## src/rtl/data_mem_ctrl.sv

```systemverilog
// data_mem_ctrl
//   Data-memory responder for the register file's load/store port. Stores are
//   posted into a small in-order store buffer and drained one per cycle into a
//   single-port 2^AW x 8 array whenever the array is not being read. Loads are
//   ordered behind every store that was buffered when they were accepted.
//
//   Optional feature: define DATA_MEM_BYPASS_EN to let an idle-state load that
//   hits a buffered address return the youngest matching store data on the
//   acceptance edge, without an array read.
//
// Ports
//   clk         clock, all state on posedge
//   rst_n       asynchronous active-low reset
//   stor_req    store request (addr, stor_data)
//   load_req    load request (addr); a simultaneous store wins
//   addr        shared request address
//   stor_data   store data
//   stor_ready  buffer has a free entry
//   load_ready  controller idle, a load can be accepted
//   load_data   load result, held between responses
//   load_valid  one-cycle pulse marking a load response
//   sb_count    occupied store-buffer entries
//
// state   | meaning
// S_IDLE  | no load in flight; buffer drains freely
// S_DRAIN | draining the stores older than the pending load
// S_RD    | array read in progress, no draining

module data_mem_ctrl #(
  parameter int AW       = 8,
  parameter int SB_DEPTH = 4,
  parameter int READ_LAT = 2
) (
  input  logic                            clk,
  input  logic                            rst_n,
  input  logic                            stor_req,
  input  logic                            load_req,
  input  logic [AW-1:0]                   addr,
  input  logic [7:0]                      stor_data,
  output logic                            stor_ready,
  output logic                            load_ready,
  output logic [7:0]                      load_data,
  output logic                            load_valid,
  output logic [$clog2(SB_DEPTH+1)-1:0]   sb_count
);

  localparam int CW = $clog2(SB_DEPTH + 1);
  localparam int PW = $clog2(SB_DEPTH);
  localparam int RW = $clog2(READ_LAT + 1);

  typedef enum logic [1:0] {S_IDLE, S_DRAIN, S_RD} state_t;

  state_t        state;
  state_t        state_nxt;

  // Entry 0 is always the oldest buffered store.
  logic [AW-1:0] sb_addr [SB_DEPTH];
  logic [7:0]    sb_data [SB_DEPTH];
  logic [7:0]    mem     [2**AW];

  logic [CW-1:0] drain_left;
  logic [RW-1:0] rd_cnt;
  logic [AW-1:0] addr_q;

  logic          enq;
  logic          drain;
  logic          load_acc;
  logic          byp_hit;
  logic [PW-1:0] wr_idx;

  assign enq      = stor_req && stor_ready;
  assign load_acc = load_req && load_ready && !stor_req;
  assign drain    = ((state == S_IDLE) || (state == S_DRAIN)) && (sb_count != '0);
  // On a drain edge the queue shifts down, so the tail slot moves down by one.
  assign wr_idx   = drain ? PW'(sb_count - CW'(1)) : PW'(sb_count);

`ifdef DATA_MEM_BYPASS_EN
  logic [7:0] byp_data;

  // Scan oldest to youngest so the youngest matching entry wins.
  always_comb begin
    byp_hit  = 1'b0;
    byp_data = '0;
    for (int i = 0; i < SB_DEPTH; i++) begin
      if ((CW'(i) < sb_count) && (sb_addr[i] == addr)) begin
        byp_hit  = 1'b1;
        byp_data = sb_data[i];
      end
    end
  end
`else
  assign byp_hit = 1'b0;
`endif

  // Store buffer
  always_ff @(posedge clk or negedge rst_n) begin
    if (!rst_n) begin
      sb_count <= '0;
      for (int i = 0; i < SB_DEPTH; i++) begin
        sb_addr[i] <= '0;
        sb_data[i] <= '0;
      end
    end else begin
      if (drain) begin
        for (int i = 0; i < SB_DEPTH - 1; i++) begin
          sb_addr[i] <= sb_addr[i+1];
          sb_data[i] <= sb_data[i+1];
        end
      end
      if (enq) begin
        sb_addr[wr_idx] <= addr;
        sb_data[wr_idx] <= stor_data;
      end
      if (enq && !drain) begin
        sb_count <= sb_count + CW'(1);
      end else if (!enq && drain) begin
        sb_count <= sb_count - CW'(1);
      end
    end
  end

  // Array contents are deliberately not reset.
  always_ff @(posedge clk) begin
    if (drain) begin
      mem[sb_addr[0]] <= sb_data[0];
    end
  end

  // FSM: state register
  always_ff @(posedge clk or negedge rst_n) begin
    if (!rst_n) begin
      state <= S_IDLE;
    end else begin
      state <= state_nxt;
    end
  end

  // FSM: next state
  always_comb begin
    state_nxt = state;
    case (state)
      S_IDLE: begin
        // With zero or one older store, that store drains on the accept edge.
        if (load_acc && !byp_hit) begin
          state_nxt = (sb_count > CW'(1)) ? S_DRAIN : S_RD;
        end
      end
      S_DRAIN: begin
        if (drain_left == CW'(1)) begin
          state_nxt = S_RD;
        end
      end
      S_RD: begin
        if (rd_cnt == RW'(1)) begin
          state_nxt = S_IDLE;
        end
      end
      default: state_nxt = S_IDLE;
    endcase
  end

  // FSM: outputs
  always_comb begin
    stor_ready = (sb_count < CW'(SB_DEPTH));
    load_ready = (state == S_IDLE);
  end

  // Load datapath
  always_ff @(posedge clk or negedge rst_n) begin
    if (!rst_n) begin
      drain_left <= '0;
      rd_cnt     <= '0;
      addr_q     <= '0;
      load_data  <= 8'h00;
      load_valid <= 1'b0;
    end else begin
      load_valid <= 1'b0;
      case (state)
        S_IDLE: begin
          if (load_acc) begin
            addr_q <= addr;
            rd_cnt <= RW'(READ_LAT);
            if (sb_count > CW'(1)) begin
              drain_left <= sb_count - CW'(1);
            end
`ifdef DATA_MEM_BYPASS_EN
            if (byp_hit) begin
              load_data  <= byp_data;
              load_valid <= 1'b1;
            end
`endif
          end
        end
        S_DRAIN: begin
          drain_left <= drain_left - CW'(1);
        end
        S_RD: begin
          rd_cnt <= rd_cnt - RW'(1);
          if (rd_cnt == RW'(1)) begin
            load_data  <= mem[addr_q];
            load_valid <= 1'b1;
          end
        end
        default: ;
      endcase
    end
  end

endmodule

```

## config.mk

```make
export PLATFORM = asap7
export DESIGN_NAME = data_mem_ctrl
export DESIGN_NICKNAME = d
export VERILOG_FILES = /design/src/rtl/data_mem_ctrl.sv
export SDC_FILE = /design/constraint.sdc
export NUM_CORES = 2
export LEC_CHECK = 0
export ABC_AREA = 1
export BUFFER_PORTS_ARGS = -buffer_cell BUFx2_ASAP7_75t_R
export CORE_AREA = 1 1 93.5 56.7
export CORNER = BC
export CTS_BUF_LIST = BUFx8_ASAP7_75t_R BUFx16f_ASAP7_75t_R
export CTS_CLUSTER_DIAMETER = 5
export DETAILED_ROUTE_END_ITERATION = 6
export DIE_AREA = 0 0 94.5 57.7
export HOLD_SLACK_MARGIN = 5.0
export MAX_ROUTING_LAYER = M5
export SLEW_MARGIN = 30
export SYNTH_ARGS = -nofsm -noshare
export SYNTH_HDL_FRONTEND = slang
export SYNTH_SLANG_ARGS = --single-unit
```

## constraint.sdc

```tcl
# times in ps, capacitances in fF
create_clock -name clk -period 270 [get_ports clk]
set_input_delay 27 -clock clk [delete_from_list [all_inputs] [get_ports clk]]
set_output_delay 27 -clock clk [all_outputs]
set_load 1 [all_outputs]
```

## asap7_excerpts/config.mk

```make
# Some lines of asap7/config.mk
# The design's config.mk overrides what is set with ?=.
export DONT_USE_CELLS          = *x1p*_ASAP7* *xp*_ASAP7*
export DONT_USE_CELLS          += SDF* ICG*
export PLACE_DENSITY ?= 0.60
export MIN_ROUTING_LAYER       ?= M2
export MIN_CLK_ROUTING_LAYER   ?= M4
export MAX_ROUTING_LAYER       ?= M7
```

## asap7_excerpts/tech.lef

```lef
# Some lines of asap7/lef/asap7_tech_1x_201209.lef
LAYER M2
  TYPE ROUTING ;
  DIRECTION HORIZONTAL ;
  WIDTH 0.018 ;
  PITCH 0.045 0.036 ;
END M2
LAYER M3
  TYPE ROUTING ;
  DIRECTION VERTICAL ;
  PITCH 0.036 ;
  WIDTH 0.018 ;
END M3
LAYER M4
  TYPE ROUTING ;
  DIRECTION HORIZONTAL ;
  PITCH 0.048 ;
  WIDTH 0.024 ;
END M4
LAYER M5
  TYPE ROUTING ;
  DIRECTION VERTICAL ;
  PITCH 0.048 ;
  WIDTH 0.024 ;
END M5
LAYER M6
  TYPE ROUTING ;
  DIRECTION HORIZONTAL ;
  PITCH 0.064 ;
  WIDTH 0.032 ;
END M6
LAYER M7
  TYPE ROUTING ;
  DIRECTION VERTICAL ;
  PITCH 0.064 ;
  WIDTH 0.032 ;
  TYPE ROUTING ;
  DIRECTION VERTICAL ;
END M7
# Some lines of asap7/lef/asap7sc7p5t_28_R_1x_220121a.lef
SITE asap7sc7p5t
  CLASS CORE ;
  SIZE 0.054 BY 0.270 ;
END asap7sc7p5t
```

## asap7_excerpts/setRC.tcl

```tcl
# Some lines of asap7/setRC.tcl
# kohm/um and fF/um, for estimates until the routed wires are extracted.
set_layer_rc -layer M2 -resistance 4.62311E-02 -capacitance 1.84542E-01
set_layer_rc -layer M3 -resistance 3.63251E-02 -capacitance 1.53955E-01
set_layer_rc -layer M4 -resistance 2.03083E-02 -capacitance 1.89434E-01
set_layer_rc -layer M5 -resistance 1.93005E-02 -capacitance 1.71593E-01
set_layer_rc -layer M6 -resistance 1.18619E-02 -capacitance 1.76146E-01
set_layer_rc -layer M7 -resistance 1.25311E-02 -capacitance 1.47030E-01
set_wire_rc -signal -resistance 3.23151E-02 -capacitance 1.73323E-01
set_wire_rc -clock -resistance 5.13971E-02 -capacitance 1.44549E-01
```

## asap7_excerpts/cells.lib

```liberty
/* Parts of the Liberty data used for synthesis and timing (excerpt, values as in the source). It
   holds, for a selection of cell families, the type with the most total area after synthesis. Some
   cells of the worst setup path after layout are included. Some of that path's arcs have their
   delay table, in full. All files have the units and conditions of the first. Everything else is
   left out. */
/* asap7/lib/NLDM/asap7sc7p5t_AO_RVT_FF_nldm_211120.lib.gz */
library (asap7sc7p5t_AO_RVT_FF_nldm_211120) {
  delay_model : table_lookup;
  capacitive_load_unit (1,ff);
  leakage_power_unit : "1pW";
  time_unit : "1ps";
  voltage_unit : "1V";
  nom_temperature : 0;
  nom_voltage : 0.77;
  operating_conditions (PVT_0P77V_0C) {
    process : 1;
    temperature : 0;
    voltage : 0.77;
  }
  lu_table_template (delay_template_7x7_x1) {
    variable_1 : input_net_transition;
    variable_2 : total_output_net_capacitance;
  }
  cell (AO21x1_ASAP7_75t_R) {
    area : 0.08748;
    leakage_power () {
      value : 82.0151;
    }
    pin (Y) {
      direction : output;
      function : "(A1 * A2) + (B)";
      timing () {
        related_pin : "A2";
        timing_sense : positive_unate;
        timing_type : combinational;
        cell_fall (delay_template_7x7_x1) {
          index_1 ("5, 10, 20, 40, 80, 160, 320");
          index_2 ("0.72, 1.44, 2.88, 5.76, 11.52, 23.04, 46.08");
          values ( \
            "13.5205, 15.6911, 19.4653, 26.3651, 39.7711, 66.3741, 119.53", \
            "14.8948, 17.0571, 20.8193, 27.7271, 41.1169, 67.7302, 120.902", \
            "17.4909, 19.6835, 23.4778, 30.3877, 43.7983, 70.4115, 123.585", \
            "21.1703, 23.4258, 27.2584, 34.3194, 47.8001, 74.4034, 127.569", \
            "26.5069, 28.8672, 32.8303, 39.9146, 53.4545, 80.2446, 133.423", \
            "34.1768, 36.7735, 40.9373, 48.097, 61.5962, 88.3598, 141.811", \
            "45.7735, 48.6897, 53.2838, 60.7222, 74.4077, 100.927, 154.238" \
          );
        }
      }
    }
    pin (A1) {
      direction : input;
      capacitance : 0.620008;
      rise_capacitance : 0.620008;
      fall_capacitance : 0.611597;
    }
    pin (A2) {
      direction : input;
      capacitance : 0.634173;
      rise_capacitance : 0.634173;
      fall_capacitance : 0.634001;
    }
    pin (B) {
      direction : input;
      capacitance : 0.634463;
      rise_capacitance : 0.626818;
      fall_capacitance : 0.634463;
    }
  }
}
/* asap7/lib/NLDM/asap7sc7p5t_INVBUF_RVT_FF_nldm_220122.lib.gz */
library (asap7sc7p5t_INVBUF_RVT_FF_nldm_211120) {
  cell (BUFx2_ASAP7_75t_R) {
    area : 0.0729;
    leakage_power () {
      value : 86.9786;
    }
    pin (Y) {
      direction : output;
      function : "A";
    }
    pin (A) {
      direction : input;
      capacitance : 0.577042;
      rise_capacitance : 0.577042;
      fall_capacitance : 0.576706;
    }
  }
}
/* asap7/lib/NLDM/asap7sc7p5t_OA_RVT_FF_nldm_211120.lib.gz */
library (asap7sc7p5t_OA_RVT_FF_nldm_211120) {
  cell (OAI21x1_ASAP7_75t_R) {
    area : 0.11664;
    leakage_power () {
      value : 91.5746;
    }
    pin (Y) {
      direction : output;
      function : "(!A1 * !A2) + (!B)";
    }
    pin (A1) {
      direction : input;
      capacitance : 1.23921;
      rise_capacitance : 1.23921;
      fall_capacitance : 1.22492;
    }
    pin (A2) {
      direction : input;
      capacitance : 1.07892;
      rise_capacitance : 1.07761;
      fall_capacitance : 1.07892;
    }
    pin (B) {
      direction : input;
      capacitance : 1.37889;
      rise_capacitance : 1.37827;
      fall_capacitance : 1.37889;
    }
  }
}
/* asap7/lib/NLDM/asap7sc7p5t_SIMPLE_RVT_FF_nldm_211120.lib.gz */
library (asap7sc7p5t_SIMPLE_RVT_FF_nldm_250407) {
  lu_table_template (delay_template_7x7) {
    variable_1 : input_net_transition;
    variable_2 : total_output_net_capacitance;
  }
  cell (NAND2x1_ASAP7_75t_R) {
    area : 0.08748;
    pin (Y) {
      direction : output;
      function : "(!A) + (!B)";
      timing () {
        related_pin : "A";
        timing_sense : negative_unate;
        timing_type : combinational;
        cell_fall (delay_template_7x7) {
          index_1 ("5, 10, 20, 40, 80, 160, 320");
          index_2 ("0.72, 1.44, 2.88, 5.76, 11.52, 23.04, 46.08");
          values ( \
            "5.66927, 7.16922, 10.1039, 15.9125, 27.5107, 50.6501, 96.9405", \
            "6.52672, 8.19198, 11.166, 17.006, 28.6087, 51.7564, 98.1068", \
            "7.63134, 9.55224, 12.9468, 19.0134, 30.6546, 53.8143, 100.117", \
            "8.94421, 11.3913, 15.4823, 22.4075, 34.6387, 57.8623, 104.193", \
            "9.953, 13.2663, 18.6856, 27.2252, 41.2865, 65.868, 112.31", \
            "9.6086, 14.2916, 21.6946, 33.1222, 50.7565, 79.1378, 128.274", \
            "6.20106, 12.6839, 22.9249, 38.5928, 61.92, 97.5273, 154.559" \
          );
        }
      }
    }
    pin (A) {
      direction : input;
      capacitance : 1.07898;
      rise_capacitance : 1.07898;
      fall_capacitance : 1.04531;
    }
    pin (B) {
      direction : input;
      capacitance : 1.08055;
      rise_capacitance : 1.07894;
      fall_capacitance : 1.08055;
    }
  }
  cell (NOR2x1_ASAP7_75t_R) {
    area : 0.08748;
    cell_leakage_power : 45.8729;
    leakage_power () {
      value : 45.8729;
    }
    pin (Y) {
      direction : output;
      function : "(!A * !B)";
    }
    pin (A) {
      direction : input;
      capacitance : 1.08944;
      rise_capacitance : 1.05275;
      fall_capacitance : 1.08944;
    }
    pin (B) {
      direction : input;
      capacitance : 1.10419;
      rise_capacitance : 1.10419;
      fall_capacitance : 1.10223;
    }
  }
}
/* asap7/lib/NLDM/asap7sc7p5t_SEQ_RVT_FF_nldm_220123.lib */
library (asap7sc7p5t_SEQ_RVT_FF_nldm_220123) {
  cell (DFFHQNx1_ASAP7_75t_R) {
    area : 0.2916;
    leakage_power () {
      value : 150.698;
    }
    pin (QN) {
      direction : output;
      function : "IQN";
    }
    pin (CLK) {
      direction : input;
      capacitance : 0.52201;
      rise_capacitance : 0.517449;
      fall_capacitance : 0.52201;
    }
    pin (D) {
      direction : input;
      capacitance : 0.62135;
      rise_capacitance : 0.62135;
      fall_capacitance : 0.619256;
    }
    ff (IQN,IQNN) {
      clocked_on : "CLK";
      next_state : "!D";
    }
  }
}
```

After elaboration in Yosys (flattened, before gate mapping):

Memories as Yosys holds them, arrays and structs flattened. A register that Yosys moved wholly into a read port is not among the register bits.
Cells that the tools add are included.

* register bits after elaboration: 83
* bits in writable memories: 2048
* bits of input ports: 20
* output and inout bits: 14
* logic and storage cells: 79
* memories: 1

* $add $sub $neg: 4
* $lt $le $gt $ge: 4
* eq/ne operators: 8
* mux-type cells: 25
* bitwise logic cells: 1
* reductions and logical operators: 22

Memory list
* mem: depth 256, bits a word 8, read ports 1, clocked after memory_dff 1, write ports 1, line 59 `logic [7:0] mem [2**AW];`

Operator list (number)
* $bwmux 32: 2
* $mux 32: 2
* $mux 24: 2
* $demux 8 s2: 1
* $mux 2: 6
* $mux 3: 4
* $mux 8: 1
* $logic_and 1x1->1: 7
* $pmux 2 s3: 1
* $pmux 3 s2: 1
* $reduce_and 2->1: 3
* $reduce_and 3->1: 2
* $reduce_bool 2->1: 3
* $sub 3x1->3 const B: 2
* $eq 2x1->1 const B: 2
* $logic_not 1->1: 4
* $mux 1: 4
* $ne 2x1->1 const B: 2
* $ne 2x2->1 const B: 2
* $pmux 2 s2: 1
* $add 3x1->3 const B: 1
* $eq 3x1->1 const B: 1
* $ge 3x3->1 const B: 1
* $gt 3x1->1 const B: 1
* 8 further kinds: 8

Depth between registers and ports, before layout:

* depth in word-level cells: 11
* gate-level depth with buffers: 14
* depth with buffers taken out: 11

Worst setup path after synthesis:

No wires, ideal clock.

* path type: register to register
* from: register sb_count[2]
* to: memory mem[58][2]
* arrival time: 254.9 ps
* required time: 254.9 ps
* slack: 0.0 ps
* cell stages (with the launch flop): 12
* period minus slack after synthesis: 270.0 ps
* cell sequence: DFFASRHQNx1 -> AND2x4 -> NAND2x2 -> NAND2x2 -> INVx4 -> AND4x1 -> BUFx3 -> BUFx4f -> NAND2x1 -> BUFx3 -> NAND2x1 -> OA21x2

* word-level cells in the longest chain between the ends: 4

Ends and longest elaborated chain
* from (decl): line 44 `output logic [$clog2(SB_DEPTH+1)-1:0] sb_count`
* from (signal assigned): line 115 `sb_count <= sb_count + CW'(1);`
* from (signal assigned): line 117 `sb_count <= sb_count - CW'(1);`
* $reduce_bool 3->1: line 73 `assign drain = ((state == S_IDLE) || (state == S_DRAIN)) && (sb_count != '0);`
* $logic_and 1x1->1: line 73
* $mux 1: line 124 `if (drain) begin`
* $mux 1 (implied by the code): line 125 `mem[sb_addr[0]] <= sb_data[0];`
* to (decl): line 59

No other way between the ends.

Use of the excerpt's cells after synthesis:

Cells by type
* DFFHQNx1: number 2048, area 597.197 um2
* NOR2x1: number 2709, area 236.983 um2
* AO21x1: number 2256, area 197.355 um2
* OAI21x1: number 1112, area 129.704 um2
* BUFx2: number 679, area 49.499 um2
* NAND2x1: number 460, area 40.241 um2
* other types (33): number 2692, area 282.881 um2
* total: number 11956, area 1533.860 um2

Cell delays on the worst setup path of the routed design:

With extracted wires. A load is pins plus wire; the timer also models wire resistance, so a delay can differ from the table's value at that load.

* path type: register to register
* launch clock arrival: 102.6 ps

Arc by arc
* DFFASRHQNx1: arc CLK -> QN, transitions rise -> fall, input wire delay 0.0 ps, input transition 11.4 ps, load capacitance 1.42 fF, cell delay 42.2 ps, arrival at the output 144.9 ps
* BUFx6f: arc A -> Y, transitions fall -> fall, input wire delay 0.1 ps, input transition 18.9 ps, load capacitance 11.89 fF, cell delay 18.2 ps, arrival at the output 163.2 ps
* BUFx6f: arc A -> Y, transitions fall -> fall, input wire delay 0.6 ps, input transition 15.3 ps, load capacitance 8.82 fF, cell delay 15.9 ps, arrival at the output 179.7 ps
* BUFx12f: arc A -> Y, transitions fall -> fall, input wire delay 5.4 ps, input transition 20.8 ps, load capacitance 7.36 fF, cell delay 17.1 ps, arrival at the output 202.2 ps
* BUFx6f: arc A -> Y, transitions fall -> fall, input wire delay 1.4 ps, input transition 9.2 ps, load capacitance 19.49 fF, cell delay 16.3 ps, arrival at the output 219.9 ps
* BUFx12f: arc A -> Y, transitions fall -> fall, input wire delay 8.9 ps, input transition 35.1 ps, load capacitance 39.15 fF, cell delay 22.6 ps, arrival at the output 251.4 ps
* NAND2x2: arc A -> Y, transitions fall -> rise, input wire delay 20.6 ps, input transition 67.8 ps, load capacitance 1.35 fF, cell delay 20.4 ps, arrival at the output 292.4 ps
* NAND2x1: arc A -> Y, transitions rise -> fall, input wire delay 0.1 ps, input transition 20.6 ps, load capacitance 0.99 fF, cell delay 8.4 ps, arrival at the output 300.9 ps
* AO21x1: arc A2 -> Y, transitions fall -> fall, input wire delay 0.1 ps, input transition 9.7 ps, load capacitance 0.73 fF, cell delay 14.8 ps, arrival at the output 315.8 ps
* AO21x1: arc A2 -> Y, transitions fall -> fall, input wire delay 0.1 ps, input transition 7.1 ps, load capacitance 1.30 fF, cell delay 15.8 ps, arrival at the output 331.7 ps
* AOI21x1: arc A1 -> Y, transitions fall -> rise, input wire delay 0.1 ps, input transition 10.5 ps, load capacitance 3.23 fF, cell delay 14.5 ps, arrival at the output 346.3 ps
* OAI21x1: arc A2 -> Y, transitions rise -> fall, input wire delay 1.1 ps, input transition 29.6 ps, load capacitance 1.43 fF, cell delay 11.1 ps, arrival at the output 358.5 ps
* NOR2x1: arc B -> Y, transitions fall -> rise, input wire delay 0.2 ps, input transition 24.5 ps, load capacitance 4.62 fF, cell delay 21.3 ps, arrival at the output 380.0 ps
* NOR2x1: arc A -> Y, transitions rise -> fall, input wire delay 2.3 ps, input transition 35.0 ps, load capacitance 1.26 fF, cell delay 15.2 ps, arrival at the output 397.5 ps
* OAI21x1: arc A2 -> Y, transitions fall -> rise, input wire delay 0.1 ps, input transition 16.4 ps, load capacitance 0.73 fF, cell delay 10.0 ps, arrival at the output 407.6 ps

* arrival time: 407.6 ps
* required time: 359.3 ps
* slack: -48.3 ps

==> results.md <==
* Pleak at 1080 nW
* Worst EP required at 359 ps
* Worst setup path class: flip-flop to flip-flop
* Cts bufs inserted at roughly 170
* #FFs+latches synth at 2,139
* NetSw at between 20 and 30 mW
* WL M4 at 5350 um
* Rel. slew slack at 40.9%
* Placed insts at 12,700
* Post-Synthesis Cells at 12,000
* Area contributors post-synth: DFFHQNx1, NOR2x1, AO21x1
* Final nets at ~12,000
* VDD IR-drop max at 0.0119 V
* Internal power at approximately 35 mW
* Drt initial violations at roughly 2,100
* Port Buffer Count at 33
* First-pass GRT wire length at 58,300 um
* Clk pwr share at 20.2%
* Final period util at 118%
* Max Fclk at about 3.1 GHz
* CP max FO at 33
* Post-synth top area cell: DFFHQNx1
* Commonest cells after routing, fill and taps aside: NOR2x1, AO21x1, DFFHQNx1
* HPWL after DPL at 28,400 um
* M2 Wirelength at slightly below 20,000 um
* Die Y-Extent at 57.7 um
* Asr flop ratio synth at 4.25%
* Average size of a mapped cell at 0.128 um2
* # diodes at 0
* RSZ-0062 raised after global routing: yes
* Post-synth design cell area at 1530 um2
* Final hold vios at 0
* Pins Over Slew Limit at 0
* Clk root buf: BUFx16f
* Worst-path clk slew at 12 ps
* Hold slack at 39.0 ps
* M3 routed WL at 16,500 um
* Worst min-delay path category: flip-flop to flip-flop
* Longest Clk Path Bufs at 4
* I/O Pins at 34
* Arrival time worst endpoint at 408 ps
* Layout Skew at 16.8 ps
* Main synth FF type: DFFHQNx1
* Power per Cell Area at 35,600 nW/um2
* Max_cap viols at 0
* Sequential power share at roughly 30%
* Final cell count without fillers at 13,300
* Gpl congestion at 0.647
* Worst setup SP type: flip-flop
* Logic pwr share at 50.1%
* Area Growth Syn to Fin at 11.2%
* WL per Instance at 3.13 um
* Power, Total at 60.6 mW
* Tmin final at between 300 and 400 ps
* Unique cell type count in the Yosys netlist at 39
* Post-route cell area at 1700 um2
* Die width at 94.5 um
* Critical path endpoint category: flip-flop
* CTS Sinks at roughly 2,100
* Drt first pass iters at 5
* Seq/Total Area, Yosys at a little over 40%
* Sw Share at 41.8%
* WL final at between 40,000 and 50,000 um
* Vias in the first global route at 87,800
* DR vias at 107,000
* Layout cell share with drive strength beyond 1 at slightly above 20%
* Synth top area share at between 30 and 40%
* Final ANT Viol Nets at 0
* Drt via density at about 8.1
* Status: finished with violations
* Commonest non-fill, non-tap cell in the layout: NOR2x1
* CTS tree: done
* Top routing layer in use: M5
* Failing checks: setup timing
* Worst slew pin tran at 189 ps
* Rows at 206
* Final setup fails at 160
* GRT Util Overall at between 10 and 15%
* Synth warn at 1
* Placed instance area at 1580 um2
* Starting Density at slightly below 30%
* Skew-Pair Late Insertion Delay at 105 ps
* DRC Markers at 0
* Core Footprint at 5140 um2
* CTS H-Tree Depth at 4
* Pin count of the biggest net entering global routing at 52
* Die Area at around 5500 um2
* Total global routing overflow at 0
* Setup TNS at -893 ps
* Worst setup margin at -48.3 ps
==> Yosys cell counts (28+ instances only) <==
| cell | n |
|---|---|
| AND2x2 | 102 |
| AOI211x1 | 92 |
| INVx1 | 614 |
| OR2x2 | 131 |
| NOR2x2 | 101 |
| DFFHQNx1 | 2048 |
| BUFx3 | 191 |
| OA21x2 | 638 |
| NOR3x1 | 30 |
| NOR2x1 | 2709 |
| AND3x1 | 84 |
| NAND2x1 | 460 |
| OAI21x1 | 1112 |
| DFFASRHQNx1 | 91 |
| OAI22x1 | 32 |
| AO21x1 | 2256 |
| AO221x1 | 32 |
| BUFx5 | 28 |
| BUFx6f | 69 |
| BUFx2 | 679 |
| AOI21x1 | 383 |
==> final cells by class <==
type | instances | area [um2]
Tie cell | 91 | 3.98
Clock buffer | 186 | 59.2
Tap cell | 724 | 21.1
Timing Repair Buffer | 1237 | 143
Fill cell | 22600 | 3440
Clock inverter | 115 | 22.2
Multi-Input combinational cell | 8198 | 796
Sequential cell | 2139 | 632
Inverter | 618 | 27.6
==> worst max-delay path, stage by stage (launching register included) <==
cell	delay, ps
DFFASRHQNx1	42
BUFx6f	18
BUFx6f	16
BUFx12f	17
BUFx6f	16
BUFx12f	23
NAND2x2	20
NAND2x1	8
AO21x1	15
AO21x1	16
AOI21x1	15
OAI21x1	11
NOR2x1	21
NOR2x1	15
OAI21x1	10
==> path summary, 6_finish.rpt <==
path / from / endpoint / slack, ps / cells past startpoint
worst max-delay path: addr_q[0] / load_data[3] / -48 / 14
worst min-delay path: sb_data[12] / sb_data[12] / 39 / 1
max in group asynchronous: rst_n / sb_data[4] / 190 / 10
worst max register to register: addr_q[0] / load_data[3] / -48 / 14
min in group asynchronous: rst_n / sb_data[0] / 42 / 10
worst min register to register: sb_data[12] / sb_data[12] / 39 / 1
==> per-stage QoR <==
| step | utilization [%] | setup WS, ps |
|---|---|---|
| 4_1_cts | 32.8 | -30.1 |
| 5_1_grt | 33.2 | -55.3 |
| 2_1_floorplan | - | 0.0217 |
| 3_5_place_dp | 30.7 | -51.6 |
| 6_report | 33.2 | -48.3 |
| 3_3_place_gp | 30.7 | -52.9 |
==> cell families after synthesis <==
kind of cell              count (synthesis)  share of synthesized area, %
buffers and inverters                  1622                          7.26
DFF                                    2139                          41.2
and+or+nand+nor                        3642                          21.4
other                                     1                       0.00285
AOI/OAI and AO/OA                      4550                          30.2
xor gates and xnor gates                  2                        0.0209
==> what timing repair did <==
item | in CTS | in global routing
setup endpoints to repair | 267 | 755
cloned | 5 | 31
pin swaps | 45 | 106
hold endpoints to repair | 173 | 0
gates resized for setup | 107 | 206
hold buffers | 170 | 0
setup buffers | 45 | 89
==> layer usage <==
metal  GRT usage, %  up-vias
M4             3.26      391
M5            0.675        0
M6                -        0
M2             24.9    60800
M3             14.2     6084
M7                -        -
M1                -    40200
==> power by group through the flow <==
stage | clock (mW) | combinational (mW) | sequential (mW)
after floorplan | 0 | 23.0 | 18.2
after global placement | 0 | 29.0 | 18.4
after detailed placement | 0 | 29.0 | 18.4
after CTS | 12.3 | 29.7 | 18.0
after global routing | 12.7 | 31.5 | 18.1
final | 12.3 | 30.4 | 18.0
==> sequential cells by signal (all words and copies together) (netlist names) <==
signal	count
sb_addr	32
mem	2048
addr_q	8
drain_left	3
load_data	8
state	2
sb_data	32
sb_count	3
rd_cnt	2
load_valid	1
(Power assumes the default switching activity.)
